[src/rtl/ieee80211_descrambler_pkg.sv]
// Shared constants and types for the 802.11 receive descrambler (x^7 + x^4 + 1).
package ieee80211_descrambler_pkg;

    localparam int unsigned SCRAMBLER_LEN     = 7;
    localparam int unsigned TAP_HI            = 7;
    localparam int unsigned TAP_LO            = 4;
    localparam int unsigned SERVICE_SEED_BITS = 7;
    localparam int unsigned RATE_W            = 4;

    typedef enum logic {
        ST_SEED = 1'b0,
        ST_RUN  = 1'b1
    } desc_state_e;

    typedef struct packed {
        logic              last;
        logic [RATE_W-1:0] user;
    } axis_side_t;

    // Feedback bit of the scrambler polynomial for a given state.
    function automatic logic lfsr_feedback(input logic [SCRAMBLER_LEN-1:0] st);
        return st[TAP_HI-1] ^ st[TAP_LO-1];
    endfunction

endpackage

[src/rtl/ieee80211_descrambler_lfsr_step.sv]
// Combinational WIDTH-bit unrolled descrambler step; when seed_en is set the
// first SEED_BITS bits load the LFSR instead of being descrambled.
module ieee80211_lfsr_step
    import ieee80211_descrambler_pkg::*;
#(
    parameter int unsigned WIDTH     = 24,
    parameter int unsigned SEED_BITS = SERVICE_SEED_BITS
) (
    input  logic                     seed_en,
    input  logic [SCRAMBLER_LEN-1:0] state_in,
    input  logic [WIDTH-1:0]         data_in,
    output logic [SCRAMBLER_LEN-1:0] state_out,
    output logic [WIDTH-1:0]         data_out,
    output logic [SCRAMBLER_LEN-1:0] seed_out
);

    logic [SCRAMBLER_LEN-1:0] st;
    logic                     fb;

    always_comb begin
        st       = state_in;
        fb       = 1'b0;
        data_out = '0;
        seed_out = '0;
        for (int unsigned i = 0; i < WIDTH; i++) begin
            fb = lfsr_feedback(st);
            if (seed_en && (i < SEED_BITS)) begin
                data_out[i] = 1'b0;
                st          = {st[SCRAMBLER_LEN-2:0], data_in[i]};
            end else begin
                data_out[i] = data_in[i] ^ fb;
                st          = {st[SCRAMBLER_LEN-2:0], fb};
            end
            // State right after the SERVICE bits is the recovered seed.
            if (i == SEED_BITS - 1) begin
                seed_out = st;
            end
        end
        state_out = st;
    end

endmodule

[src/rtl/ieee80211_descrambler.sv]
// 802.11 RX descrambler: recovers the LFSR seed from each frame's SERVICE bits
// and descrambles the rest, with one registered AXI-Stream output stage.
module ieee80211_descrambler
    import ieee80211_descrambler_pkg::*;
#(
    parameter int unsigned WIDTH = 24
) (
    input  logic                     aclk,
    input  logic                     areset,
    input  logic [WIDTH-1:0]         s_axis_tdata,
    input  logic                     s_axis_tvalid,
    output logic                     s_axis_tready,
    input  logic                     s_axis_tlast,
    input  logic [RATE_W-1:0]        s_axis_tuser,
    output logic [WIDTH-1:0]         m_axis_tdata,
    output logic                     m_axis_tvalid,
    input  logic                     m_axis_tready,
    output logic                     m_axis_tlast,
    output logic [RATE_W-1:0]        m_axis_tuser,
    output logic [SCRAMBLER_LEN-1:0] seed,
    output logic                     seed_valid
);

    desc_state_e              state_q;
    desc_state_e              state_d;
    logic [SCRAMBLER_LEN-1:0] lfsr_q;
    logic [SCRAMBLER_LEN-1:0] lfsr_next;
    logic [SCRAMBLER_LEN-1:0] seed_next;
    logic [WIDTH-1:0]         data_next;
    axis_side_t               side_q;
    logic                     accept_c;
    logic                     seed_word_c;

    assign s_axis_tready = m_axis_tready || !m_axis_tvalid;
    assign accept_c      = s_axis_tvalid && s_axis_tready;
    assign seed_word_c   = (state_q == ST_SEED);
    assign m_axis_tlast  = side_q.last;
    assign m_axis_tuser  = side_q.user;

    ieee80211_lfsr_step #(
        .WIDTH     (WIDTH),
        .SEED_BITS (SERVICE_SEED_BITS)
    ) u_step (
        .seed_en   (seed_word_c),
        .state_in  (lfsr_q),
        .data_in   (s_axis_tdata),
        .state_out (lfsr_next),
        .data_out  (data_next),
        .seed_out  (seed_next)
    );

    // Frame-position state register.
    always_ff @(posedge aclk or posedge areset) begin
        if (areset) begin
            state_q <= ST_SEED;
        end else begin
            state_q <= state_d;
        end
    end

    // Every tlast word returns to SEED, so single-word frames work too.
    always_comb begin
        state_d = state_q;
        if (accept_c) begin
            state_d = s_axis_tlast ? ST_SEED : ST_RUN;
        end
    end

    // Output stage, LFSR and seed capture all advance only on input acceptance.
    always_ff @(posedge aclk or posedge areset) begin
        if (areset) begin
            m_axis_tvalid <= 1'b0;
            m_axis_tdata  <= '0;
            side_q        <= '0;
            lfsr_q        <= '0;
            seed          <= '0;
            seed_valid    <= 1'b0;
        end else begin
            seed_valid <= accept_c && seed_word_c;
            if (accept_c) begin
                m_axis_tvalid <= 1'b1;
                m_axis_tdata  <= data_next;
                side_q.last   <= s_axis_tlast;
                side_q.user   <= s_axis_tuser;
                lfsr_q        <= lfsr_next;
                if (seed_word_c) begin
                    seed <= seed_next;
                end
            end else if (m_axis_tready) begin
                m_axis_tvalid <= 1'b0;
            end
        end
    end

endmodule

[config.mk]
export PLATFORM = asap7
export DESIGN_NAME = ieee80211_descrambler
export DESIGN_NICKNAME = d
export VERILOG_FILES = /design/src/rtl/ieee80211_descrambler_pkg.sv /design/src/rtl/ieee80211_descrambler_lfsr_step.sv /design/src/rtl/ieee80211_descrambler.sv
export SDC_FILE = /design/constraint.sdc
export NUM_CORES = 1
export LEC_CHECK = 0
export ABC_CLOCK_PERIOD_IN_PS = 928
export BUFFER_PORTS_ARGS = -buffer_cell BUFx4_ASAP7_75t_R
export CAP_MARGIN = 30
export CORE_AREA = 1 1 9.9 10.1
export CORNER = WC
export CTS_BUF_LIST = BUFx2_ASAP7_75t_R
export DETAILED_ROUTE_END_ITERATION = 6
export DIE_AREA = 0 0 10.9 11.1
export GPL_TIMING_DRIVEN = 1
export PLACE_DENSITY = 0.79
export SETUP_SLACK_MARGIN = 2.0
export SLEW_MARGIN = 20
export SYNTH_ARGS = -nofsm -noshare
export SYNTH_HDL_FRONTEND = slang
export SYNTH_HIERARCHICAL = 1
export SYNTH_MINIMUM_KEEP_SIZE = 0
export SYNTH_SLANG_ARGS = --single-unit
[constraint.sdc]
# times in ps, capacitances in fF
create_clock -name aclk -period 928 [get_ports aclk]
set_clock_uncertainty 5 [all_clocks]
set_input_delay 278.4 -clock aclk [delete_from_list [all_inputs] [get_ports aclk]]
set_output_delay 278.4 -clock aclk [all_outputs]
set_load 3 [all_outputs]
==> reports/results.tsv, run 1 <==
stage	metric	value	unit
run_status	status	finished clean	
die	dieWidth	10.90	microns
worst_setup_path	reg2reg_slack	278	ps
cts	h-tree-depth	2	
detailed_routing	wl_per_cell	1.547	microns
layout	num-fill-cells	411	
worst_setup_path	worstPathRequired	645	ps
cts	post-cts-setup-buffers	0	
worst_setup_path	crit_fanout	3	
worst_setup_path	r2r_end	m_axis_tdata[23]$_DFFE_PP0P_	
grt	grt_usage	7.619	%
synthesis	syn_area	41.73	sq um
layout	layout.cells.non_filler	464	
worst_setup_path	arrival	400	ps
place	dp_cells	456	
power_and_ir_drop	power.density	7753	nW/um^2
cts	cts_max_path_buffers	2	
timing	worst_pin_slew	224.2	ps
timing	fin_crit	683.0	ps
place	dpl.hpwl	561.7	microns
synthesis	syn_inst	287	
layout	nNetsFinal	430	
worst_setup_path	r2r_start	state_q$_DFFE_PP0P_	
layout	final_cell_mix	71 x BUFx4, 49 x INVx1, 48 x OA21x2	
synthesis	syn_avg_cell_area	0.1454	sq um
layout	drive_above_1_share	59.30	%
synthesis	synthXorXnorAreaFrac	21.87	%
synthesis	ys_warn_count	33	
cts	cts_hold_buf	0	
cts	cts.clk_slew.worst_paths	60	ps
detailed_routing	wl_m4	67	microns
timing	holdWs	97.97	ps
die	num_io_pins	72	
timing	setup_tns	0	ps
worst_setup_path	crit_start	m_axis_tready	
synthesis	ys_ff_latch	46	
detailed_routing	route.detailed.drc	0	
layout	area_growth	24.42	%
worst_setup_path	worstSetupEndpointType	output port	
detailed_routing	firstDrtPassIters	3	
cts	cts_resized	0	
grt	grt_overflow	0	
grt	grt_first_pass_wirelength	1174	microns
timing	slew_headroom	29.94	%
synthesis	ys_types	21	
die	dieArea	121.0	sq um
timing	rsz0062_at_grt	false	
timing	finalMaxSlewViolations	0	
place	placed_cell_area	51.37	sq um
synthesis	ys_seq_area_share	41.79	%
synthesis	synth-compound-area-share	13.35	%
detailed_routing	m2Wirelength	254	microns
job	cap_violations	0	
worst_setup_path	crit_path_start_kind	input port	
place	post-place-ws	243.9	ps
detailed_routing	dr_wl_m3	348	microns
worst_setup_path	crit_end	s_axis_tready	
layout	stdcell_area	51.92	sq um
power_and_ir_drop	leakage	503.3	nW
grt	first_global_vias	2565	
synthesis	synth-simple-area-share	13.42	%
place	io_buffers	71	
die	initial_core_util	52.88	%
grt	grt_max_degree	39	
layout	layout_commonest_cell	BUFx4	
timing	finalWorstSetupSlack	245.0	ps
cts	cts_inserted_buffers	5	
die	die_h	11.10	microns
timing	hold_viol_final	0	
detailed_routing	num_vias	2588	
place	place.gp.congestion	0.5445	
cts	insertion_delay	83	ps
synthesis	synth_comb_area_leader	XOR/XNOR gates	
worst_setup_path	crit_type	input port to output port	
worst_setup_path	r2r.worst_path.cells	8	
timing	finalCritPeriodShare	73.60	%
layout	final_core_utilization	65.80	%
timing	setup_viol	0	
cts	cts_root_buf	BUFx2	
worst_hold_path	min_path_type	flop to flop	
layout	num_antenna_cells	0	
timing	max_freq	1.464	GHz
power_and_ir_drop	ir_drop	2.296	mV
cts	clock_sinks	46	
die	design.core.area	78.91	sq um
synthesis	synthAdderAreaFrac	0	%
detailed_routing	routed_wl	718	microns
detailed_routing	routed_via_density	5.578	
detailed_routing	ant_nets	0	
cts	tritoncts	done	
die	core.rowCount	33	
power_and_ir_drop	total_power	0.4025	mW
detailed_routing	drt_first_iter_violations	22	
critical path: stages:
cell and delay, ps:
BUFx4 37, OR2x2 39, BUFx4 45
routing by layer:
layer | vias up | share of wire (%) | track usage, %
M3 | 141 | 48 | 15.50
M6 | 0 | 0 | 0
M5 | 0 | 6.5 | 3.477
M4 | 45 | 9.3 | 2.989
M2 | 1395 | 35 | 15.39
M7 | - | 0 | 0
M1 | 1007 | - | -
Yosys cell counts, drive strengths merged:
cell type,number,area share (%)
AND2,12,2.5
AO21,5,1.0
BUF,15,4.0
DFFASRHQN,46,42
INV,51,5.5
NAND2,5,1.2
OA21,48,12
OAI21,2,0.56
OR2,46,9.7
TIEHI,1,0.10
XNOR2,31,12
XOR2,25,9.9
cell families after synthesis:
| group | after synthesis |
|---|---|
| compound gates | 55 |
| xor+xnor | 56 |
| buf+inv | 66 |
| flops | 46 |
| other cells | 1 |
| simple gates | 63 |
sequential cells by signal, indices dropped and copies added, names as in the netlist:
signal and cells:
m_axis_tdata 24, lfsr_q 7, seed 7, m_axis_tuser 4, m_axis_tlast 1, m_axis_tvalid 1, seed_valid 1, state_q 1
report_power, final:
group / switching, mW / internal, mW
clock: 0.0140 / 0.00561
combinational: 0.116 / 0.184
sequential: 0.00584 / 0.0771
final cells by class:
class / instances / area, sq um / share of cell area [%]
Tie cell: 46 / 2.012 / 3.875
Sequential cell: 46 / 17.44 / 33.59
Clock buffer: 6 / 0.4374 / 0.8425
Multi-Input combinational cell: 174 / 20.30 / 39.09
Timing Repair Buffer: 73 / 7.392 / 14.24
Tap cell: 66 / 1.925 / 3.707
Clock inverter: 2 / 0.1166 / 0.2247
Inverter: 51 / 2.304 / 4.437
worst min path at each step:
stage / from / end / slack, ps / depth (start not counted)
floorplan: lfsr_q[5]$_DFFE_PP0P_ / lfsr_q[5]$_DFFE_PP0P_ / 105 / 2
global placement: m_axis_tlast$_DFFE_PP0P_ / m_axis_tlast$_DFFE_PP0P_ / 100 / 2
detailed placement: m_axis_tdata[2]$_DFFE_PP0P_ / m_axis_tdata[2]$_DFFE_PP0P_ / 101 / 2
CTS: m_axis_tdata[0]$_DFFE_PP0P_ / m_axis_tdata[0]$_DFFE_PP0P_ / 99 / 2
global route: m_axis_tdata[0]$_DFFE_PP0P_ / m_axis_tdata[0]$_DFFE_PP0P_ / 102 / 2
finish: m_axis_tdata[5]$_DFFE_PP0P_ / m_axis_tdata[5]$_DFFE_PP0P_ / 98 / 2
No activity file was read; power rests on OpenSTA's default activity.
==> run 2: changes to the inputs <==
ABC_CLOCK_PERIOD_IN_PS = 680   (was 928)
clock period = 680 ps   (was 928 ps; I/O delays follow)
==> run 2 against run 1 <==
  * Clock-buffer cell count unchanged
  * Global-route usage increased by 0.29 points
  * Critical endpoint is now m_axis_tdata[20]$_DFFE_PP0P_
  * Combinational power increased by 37%
  * Core utilization grew 0.22 points
  * Die area unchanged
  * Critical path type is now flop to flop
  * Via count is 0.54% lower
  * Design area grew 0.34%
==> reports/results.tsv, run 2 (synthesis results as in run 1) <==
stage	metric	value	unit
timing	setup_tns	0	ps
cts	cts_resized	0	
worst_setup_path	cpPeakStageDelay	100	ps
cts	clock_sinks	46	
worst_hold_path	holdCritStartpoint	m_axis_tdata[3]$_DFFE_PP0P_	
grt	first_global_vias	2540	
place	io_buffers	71	
cts	h-tree-depth	2	
layout	largest-register	m_axis_tdata	
detailed_routing	drt_first_iter_violations	60	
run_status	status	finished clean	
timing	worst_pin_slew	195.4	ps
layout	final_core_utilization	66.02	%
worst_setup_path	reg2reg_slack	123	ps
detailed_routing	dr_wl_m3	350	microns
detailed_routing	ant_nets	0	
timing	max_freq	1.795	GHz
power_and_ir_drop	power.density	10550	nW/um^2
worst_setup_path	worstSetupEndpointType	flop	
grt	grt_usage	7.909	%
die	dieWidth	10.90	microns
power_and_ir_drop	pwr-share-clk	4.9	%
die	design.core.area	78.91	sq um
power_and_ir_drop	power_frac_comb	74.5	%
timing	slew_headroom	38.94	%
detailed_routing	route.detailed.drc	0	
place	post-place-ws	71.17	ps
power_and_ir_drop	p_seq_share	20.5	%
layout	layout_commonest_cell	BUFx4	
grt	grt_first_pass_wirelength	1215	microns
cts	insertion_delay	84	ps
worst_setup_path	slowest_stage	DFFASRHQNx1	
grt	grt_max_degree	33	
worst_setup_path	r2r.worst_path.cells	9	
worst_hold_path	hold_path_depth	2	
layout	top_regs	m_axis_tdata: 24 flops, lfsr_q: 7 flops, seed: 7 flops	
die	dieArea	121.0	sq um
job	cap_violations	0	
die	die_h	11.10	microns
layout	num_antenna_cells	0	
layout	area_growth	24.84	%
layout	final_cell_mix	71 x BUFx4, 49 x INVx1, 48 x OA21x2	
worst_setup_path	arrival	608	ps
detailed_routing	wl_per_cell	1.562	microns
cts	cts.clk_slew.worst_paths	65	ps
worst_setup_path	crit_path_start_kind	flop	
place	dpl.hpwl	582.6	microns
die	initial_core_util	52.88	%
cts	cts_hold_buf	0	
layout	nNetsFinal	432	
cts	tritoncts	done	
timing	finalMaxSlewViolations	0	
layout	num-fill-cells	421	
timing	setup_viol	0	
power_and_ir_drop	leakage	506.5	nW
die	core.rowCount	33	
cts	post-cts-setup-buffers	0	
detailed_routing	num_vias	2574	
detailed_routing	m2Wirelength	270	microns
power_and_ir_drop	ir_drop	2.780	mV
timing	finalCritPeriodShare	81.92	%
timing	finalWorstSetupSlack	122.9	ps
cts	cts_max_path_buffers	2	
timing	rsz0062_at_grt	false	
detailed_routing	wl_m4	65	microns
cts	cts_root_buf	BUFx2	
worst_hold_path	whs_endpoint	m_axis_tdata[3]$_DFFE_PP0P_	
worst_setup_path	cp_cell_sequence	INVx1, XNOR2x1, XNOR2x1, AO21x1, XNOR2x2, XNOR2x2, XOR2x1, OR2x2, OA21x2	
cts	cts_inserted_buffers	5	
power_and_ir_drop	p_int	0.3640	mW
worst_setup_path	crit_type	flop to flop	
detailed_routing	firstDrtPassIters	2	
die	num_io_pins	72	
place	place.gp.congestion	0.5327	
power_and_ir_drop	p_sw_share	33.66	%
worst_setup_path	crit_fanout	4	
timing	hold_viol_final	0	
worst_setup_path	worstPathRequired	731	ps
detailed_routing	routed_wl	728	microns
layout	stdcell_area	52.09	sq um
place	placed_cell_area	51.54	sq um
worst_setup_path	r2r_end	m_axis_tdata[20]$_DFFE_PP0P_	
timing	holdWs	98.22	ps
detailed_routing	highest_layer	M5	
worst_hold_path	min_path_type	flop to flop	
layout	largest_reg_flops	24	
worst_setup_path	r2r_start	lfsr_q[2]$_DFFE_PP0P_	
timing	fin_crit	557.1	ps
layout	drive_above_1_share	59.50	%
detailed_routing	routed_via_density	5.524	
power_and_ir_drop	p_switching	0.1850	mW
grt	grt_overflow	0	
-- run 2: cell count changes in the layout (fill, tap and decap cells not counted), sizes merged --
cell  change
BUF       +2
-- run 2: through the flow --
stage	instances	power, mW
2_1_floorplan	332	0.4713
3_3_place_gp	458	0.5215
3_5_place_dp	458	0.5260
4_1_cts	466	0.5528
5_1_grt	466	0.5717
6_report	466	0.5495
-- run 2: layout make-up --
type                    instances  area (sq um)  area share, %
clock buffers                   6        0.4374         0.8396
clock inverters                 2        0.1166         0.2239
inverters                      51         2.304          4.422
multi-input cells             174         20.30          38.96
flip-flops and latches         46         17.44          33.47
well taps                      66         1.925          3.694
tie cells                      46         2.012          3.862
repair buffers                 75         7.567          14.53
-- run 2: worst max-delay path by stage --
stage,endpoint,start,depth (start not counted)
after floorplan,m_axis_tdata[23]$_DFFE_PP0P_,s_axis_tdata[0],7
after global placement,m_axis_tdata[23]$_DFFE_PP0P_,s_axis_tdata[3],8
after detailed placement,m_axis_tdata[23]$_DFFE_PP0P_,s_axis_tdata[0],8
after CTS,m_axis_tdata[20]$_DFFE_PP0P_,lfsr_q[2]$_DFFE_PP0P_,9
after global routing,m_axis_tdata[20]$_DFFE_PP0P_,lfsr_q[2]$_DFFE_PP0P_,9
final,m_axis_tdata[20]$_DFFE_PP0P_,lfsr_q[2]$_DFFE_PP0P_,9
-- run 2: routing by layer --
metal,vias up,track usage [%]
M3,143,15.33
M6,0,0
M2,1374,17.43
M4,46,2.924
M5,0,3.164
M7,-,0
M1,1011,-
-- run 2: critical path, delay by kind of cell, from the launching register on --
| family | cells | cell delay, ps |
|---|---|---|
| compound gates | 2 | 88 |
| xor+xnor | 5 | 259 |
| buf+inv | 1 | 47 |
| flops | 1 | 100 |
| simple gates | 1 | 29 |
-- run 2: power by group through the flow --
stage / logic (mW) / clock network, mW / registers [mW]
2_1_floorplan: 0.356 / 0 / 0.115
3_3_place_gp: 0.407 / 0 / 0.115
3_5_place_dp: 0.411 / 0 / 0.115
4_1_cts: 0.412 / 0.0275 / 0.113
5_1_grt: 0.428 / 0.0292 / 0.115
6_report: 0.410 / 0.0271 / 0.113
